**config.mk**
```make
export PLATFORM = asap7
export DESIGN_NAME = regfile_mp
export DESIGN_NICKNAME = d
export VERILOG_FILES = /design/src/rtl/regfile_mp_pkg.sv /design/src/rtl/regfile_bypass.sv /design/src/rtl/regfile_mp.sv
export SDC_FILE = /design/constraint.sdc
export NUM_CORES = 2
export LEC_CHECK = 0
export BUFFER_PORTS_ARGS = -buffer_cell BUFx2_ASAP7_75t_R
export CAP_MARGIN = 5
export CORE_MARGIN = 2
export CORE_UTILIZATION = 60
export CORNER = TC
export CTS_BUF_LIST = BUFx8_ASAP7_75t_R
export DETAILED_ROUTE_END_ITERATION = 10
export HOLD_SLACK_MARGIN = 3.0
export PLACE_DENSITY = 0.85
export SYNTH_ARGS = -nofsm -noshare
export SYNTH_HDL_FRONTEND = slang
export SYNTH_SLANG_ARGS = --single-unit
```
**constraint.sdc**
```tcl
# times in ps, capacitances in fF
create_clock -name clk -period 480 [get_ports clk]
set_input_delay 96 -clock clk [delete_from_list [all_inputs] [get_ports clk]]
set_output_delay 96 -clock clk [all_outputs]
set_load 10 [all_outputs]
```
**src/rtl/regfile_mp_pkg.sv**
```systemverilog
// regfile_mp_pkg: shared types, architectural reset values and init-value helper
package regfile_mp_pkg;
  localparam int GP_IDX = 28;
  localparam int SP_IDX = 29;
  localparam logic [31:0] GPAt = 32'h1000_8000;
  localparam logic [31:0] SPAt = 32'h7fff_eff0;
  typedef logic [4:0] reg_id_t;
  typedef struct packed {
    logic        en;
    reg_id_t     id;
    logic [31:0] data;
  } op_t;
  typedef enum logic {INIT, RUN} regfile_state_e;
  function automatic logic [31:0] init_val(input int idx);
    return idx == GP_IDX ? GPAt : idx == SP_IDX ? SPAt : 32'h0;
  endfunction
endpackage

```
**src/rtl/regfile_bypass.sv**
```systemverilog
// regfile_bypass: per-read-port write forwarding, highest write port wins, busy cleared on hit
module regfile_bypass #(
  parameter int NWRITE = 1,
  parameter int WIDTH  = 32,
  parameter int AW     = 5
) (
  input  logic [AW-1:0]    rd_id_i,
  input  logic             wr_en_i   [NWRITE],
  input  logic [AW-1:0]    wr_id_i   [NWRITE],
  input  logic [WIDTH-1:0] wr_data_i [NWRITE],
  input  logic [WIDTH-1:0] rf_data_i,
  input  logic             rf_busy_i,
  output logic [WIDTH-1:0] data_o,
  output logic             busy_o
);
  // later ports overwrite earlier matches so the highest index takes priority
  always_comb begin
    data_o = rf_data_i;
    busy_o = rf_busy_i;
    for (int k = 0; k < NWRITE; k++) begin
      if (wr_en_i[k] && wr_id_i[k] != '0 && wr_id_i[k] == rd_id_i) begin
        data_o = wr_data_i[k];
        busy_o = 1'b0;
      end
    end
  end
endmodule

```
**src/rtl/regfile_mp.sv**
```systemverilog
// regfile_mp: multi-port register file with busy scoreboard and init walk; REGFILE_BYPASS_EN enables same-cycle forwarding
module regfile_mp
  import regfile_mp_pkg::*;
#(
  parameter int NREGS  = 32,
  parameter int WIDTH  = 32,
  parameter int NREAD  = 2,
  parameter int NWRITE = 1,
  localparam int AW    = $clog2(NREGS)
) (
  input  logic             clk,
  input  logic             rst,
  input  logic [AW-1:0]    read_id_i    [NREAD],
  output logic [WIDTH-1:0] read_data_o  [NREAD],
  output logic             read_busy_o  [NREAD],
  input  logic             write_en_i   [NWRITE],
  input  logic [AW-1:0]    write_id_i   [NWRITE],
  input  logic [WIDTH-1:0] write_data_i [NWRITE],
  input  logic             reserve_en_i,
  input  logic [AW-1:0]    reserve_id_i,
  output logic             ready_o
);
  regfile_state_e   state_q, state_d;
  logic [AW-1:0]    idx_q, idx_d;
  logic [WIDTH-1:0] regs_q [NREGS];
  logic [WIDTH-1:0] regs_d [NREGS];
  logic [NREGS-1:0] busy_q, busy_d;
  // init walk loads one register per cycle; in RUN writes clear busy, then a reservation re-sets it
  always_comb begin
    state_d = state_q;
    idx_d   = idx_q;
    regs_d  = regs_q;
    busy_d  = busy_q;
    if (state_q == INIT) begin
      regs_d[idx_q] = WIDTH'(init_val(int'(idx_q)));
      busy_d[idx_q] = 1'b0;
      idx_d         = idx_q + 1'b1;
      state_d       = idx_q == AW'(NREGS - 1) ? RUN : INIT;
    end else begin
      for (int k = 0; k < NWRITE; k++) begin
        if (write_en_i[k] && write_id_i[k] != '0) begin
          regs_d[write_id_i[k]] = write_data_i[k];
          busy_d[write_id_i[k]] = 1'b0;
        end
      end
      if (reserve_en_i && reserve_id_i != '0) busy_d[reserve_id_i] = 1'b1;
    end
  end
  // reset restarts the walk and drops any write presented in the same cycle
  always_ff @(posedge clk) begin
    if (rst) begin
      state_q <= INIT;
      idx_q   <= '0;
    end else begin
      state_q <= state_d;
      idx_q   <= idx_d;
      regs_q  <= regs_d;
      busy_q  <= busy_d;
    end
  end
  assign ready_o = state_q == RUN;
  for (genvar r = 0; r < NREAD; r++) begin : g_rd
    logic [WIDTH-1:0] sel_data;
    logic             sel_busy;
`ifdef REGFILE_BYPASS_EN
    regfile_bypass #(.NWRITE(NWRITE), .WIDTH(WIDTH), .AW(AW)) u_bypass (
      .rd_id_i   (read_id_i[r]),
      .wr_en_i   (write_en_i),
      .wr_id_i   (write_id_i),
      .wr_data_i (write_data_i),
      .rf_data_i (regs_q[read_id_i[r]]),
      .rf_busy_i (busy_q[read_id_i[r]]),
      .data_o    (sel_data),
      .busy_o    (sel_busy)
    );
`else
    assign sel_data = regs_q[read_id_i[r]];
    assign sel_busy = busy_q[read_id_i[r]];
`endif
    assign read_data_o[r] = (state_q == INIT || read_id_i[r] == '0) ? '0 : sel_data;
    assign read_busy_o[r] = state_q == INIT ? 1'b1 : read_id_i[r] == '0 ? 1'b0 : sel_busy;
  end
endmodule

```
==> out/results.txt <==
fraction of layout cells with a size suffix above 1 = 29.0%
CTS tree = built
Placed Cells incl. Taps = 7,416
period utilization = 102%
First-pass DRT Iterations = 8
critical path data required time = 384 ps
synthesized net count = 7,367
Pwr per Cell Area = 6010 nW/um^2
VDD IR max = 5.64 mV
WHS Path Cells = 2
reg2reg path depth = 7
routed vias = 76.0k
Finished Core Util = 65.0%
failing checks = setup timing
crit path capture type = output port
worst hold slack = 34.2 ps
site row count = 140
Gate Count Post-Synth = 7,311
Max Cap Violations = 0
register area share after synthesis = 35.5%
GR Util All Layers = 17.9%
Die Ht = 42.1 um
startpoint type of the worst setup path = input pin
largest net degree at the start of global routing = 108
CTS Sinks = 1,062
Worst Setup Slack, final = -8.58 ps
clock skew = 7.67 ps
status = complete, but fails checks
Avg Vias per Cell = 9.87
Horiz. Die Dim = 42.1 um
fin area = 935 sq um
Worst-Skew Late Latency = 110 ps
Layout Nets = 7,315
first-pass GRT wire length = 38,800 um
vias in the first global route = 63.9k
Fin. Hold Viols = 0
crit path time final = 489 ps
CP Class = input pin to output port
Mean Syn Cell Area = 0.119 sq um
Slew HR = 13.0%
top_reg_cell synth = DFFHQNx1
pre-CTS setup slack = -20.4 ps
H-tree depth = 4
Crit Path Max Fanout = 26
clk slew on worst S/H paths = 16 ps
RSZ-0062 raised after global routing = true
RePlAce Congestion = 0.634
P&R area growth vs syn = 7.26%
clock buffer count from CTS = 131
setup total negative slack = -31.5 ps
Crit path arrival time = 393 ps
DRC errors left = 0
f_max = 2.05 GHz
most frequent cells in the layout = 1,082 x INVx1, 1,062 x DFFHQNx1, 1,053 x OA211x2
Mapped Area = 871 sq um
root buffer cell = BUFx8
Layout fillers = 6,594
starting density of the core = 60.6%
actual slew at the worst max-slew pin = 279 ps
I/O Pins = 123
Worst Hold Class = input pin to register
commonest non-fill, non-tap cell in the layout = INVx1
Synth Warn # = 1
DR iter-0 viols = 2,992
Die Area = 1770 sq um
clock buffer depth = 3
flops & latches, synth = 1,062
ant diodes = 0
routed len/inst = 3.64 um
post-route ant nets = 0
gr ovfl total = 0
Layout Cells excl Fill = 7,701
Slew Limit Fails = 0
Setup-failing EPs final = 11
Post-synth ARST share = 0%
Leak Pwr = 877 nW
post-synth cell types = 36
core area = 1440 sq um
total power = 5.62 mW
dpl hpwl = 17,500 um
port bufs = 122
dpl cell area = 884 sq um
wirelength, routed = 28,100 um
path summary, 6_finish.rpt:
kind | slack, ps | to | from
setup / recovery | -9 | read_data_o[34] | read_id_i[6]
hold / removal | 34 | regs_q[612] | write_data_i[4]
setup reg to reg | 51 | regs_q[222] | ready_o
hold reg to reg | 53 | regs_q[124] | regs_q[124]
flip-flops by register name (all words and copies together), names as in the netlist:
name and count:
idx_q 5, regs_q 1024, ready_o 1, busy_q 32
critical path, stage by stage:
cell	delay, ps
BUFx6f	20
INVx8	20
BUFx12f	25
BUFx12f	23
OA211x2	45
OR3x1	31
AND3x1	18
OR3x1	33
AND4x1	25
BUFx6f	25
synthesized netlist by cell type (all sizes together), types with 2 or more instances:
master / count / area (sq um)
DFFHQN: 1062 / 310
AND3: 181 / 15.8
OA22: 20 / 2.92
AND5: 2 / 0.408
AND4: 84 / 8.62
AO21: 271 / 23.7
AOI22: 20 / 2.92
NOR2: 99 / 8.78
NAND2: 1047 / 91.6
OR4: 12 / 1.22
AND2: 17 / 1.55
AO32: 489 / 57.0
OAI22: 16 / 2.33
OR3: 581 / 50.8
OAI21: 46 / 5.37
AOI21: 13 / 1.52
OA21: 41 / 4.18
OR5: 4 / 0.467
OR2: 8 / 0.700
BUF: 822 / 61.6
INV: 1046 / 45.8
AO22: 372 / 50.7
OA211: 1053 / 123
AOI211: 2 / 0.350
where the power goes:
group | leakage (nW) | internal [mW] | switching (mW) | total (mW)
Combinational | 605 | 0.380 | 0.440 | 0.820
Clock | 40.1 | 1.13 | 0.992 | 2.12
Sequential | 232 | 2.66 | 0.0178 | 2.68
metal layers:
metal,vias to the layer above,track usage [%],routed length [um]
M3,9685,35.6,13000
M6,14,0.0206,66
M4,1372,8.75,6680
M7,-,0.103,50
M2,39000,36.8,6680
M5,86,6.35,1580
M1,25800,-,-
cells by family (layout without fill, tap and decap cells):
| family | after synthesis | in the layout | share of synthesized area, % |
|---|---|---|---|
| xor+xnor | 1 | 1 | 0.0184 |
| flops | 1062 | 1062 | 35.5 |
| simple gates | 2036 | 2036 | 20.7 |
| compound gates | 2344 | 2344 | 31.4 |
| buf+inv | 1868 | 1907 | 12.3 |
area by class of cell:
cell class | instances | area (sq um) | area share (%)
clock buffer | 156 | 27.3 | 2.92
multi-input combinational | 4381 | 455 | 48.7
sequential | 1062 | 310 | 33.1
inverter | 1046 | 46.2 | 4.94
timing repair buffer | 634 | 82.3 | 8.81
timing repair inverter | 3 | 0.292 | 0.0312
clock inverter | 68 | 3.63 | 0.388
tap | 351 | 10.2 | 1.10
repair_timing:
item                       4_1_cts  5_1_grt
setup endpoints to repair       65       65
resized for setup              154      163
setup buffers                   13       27
pin swaps                       12       29
hold buffers                     0        0
gates cloned                     3       19
No activity file was read; power rests on OpenSTA's default activity.
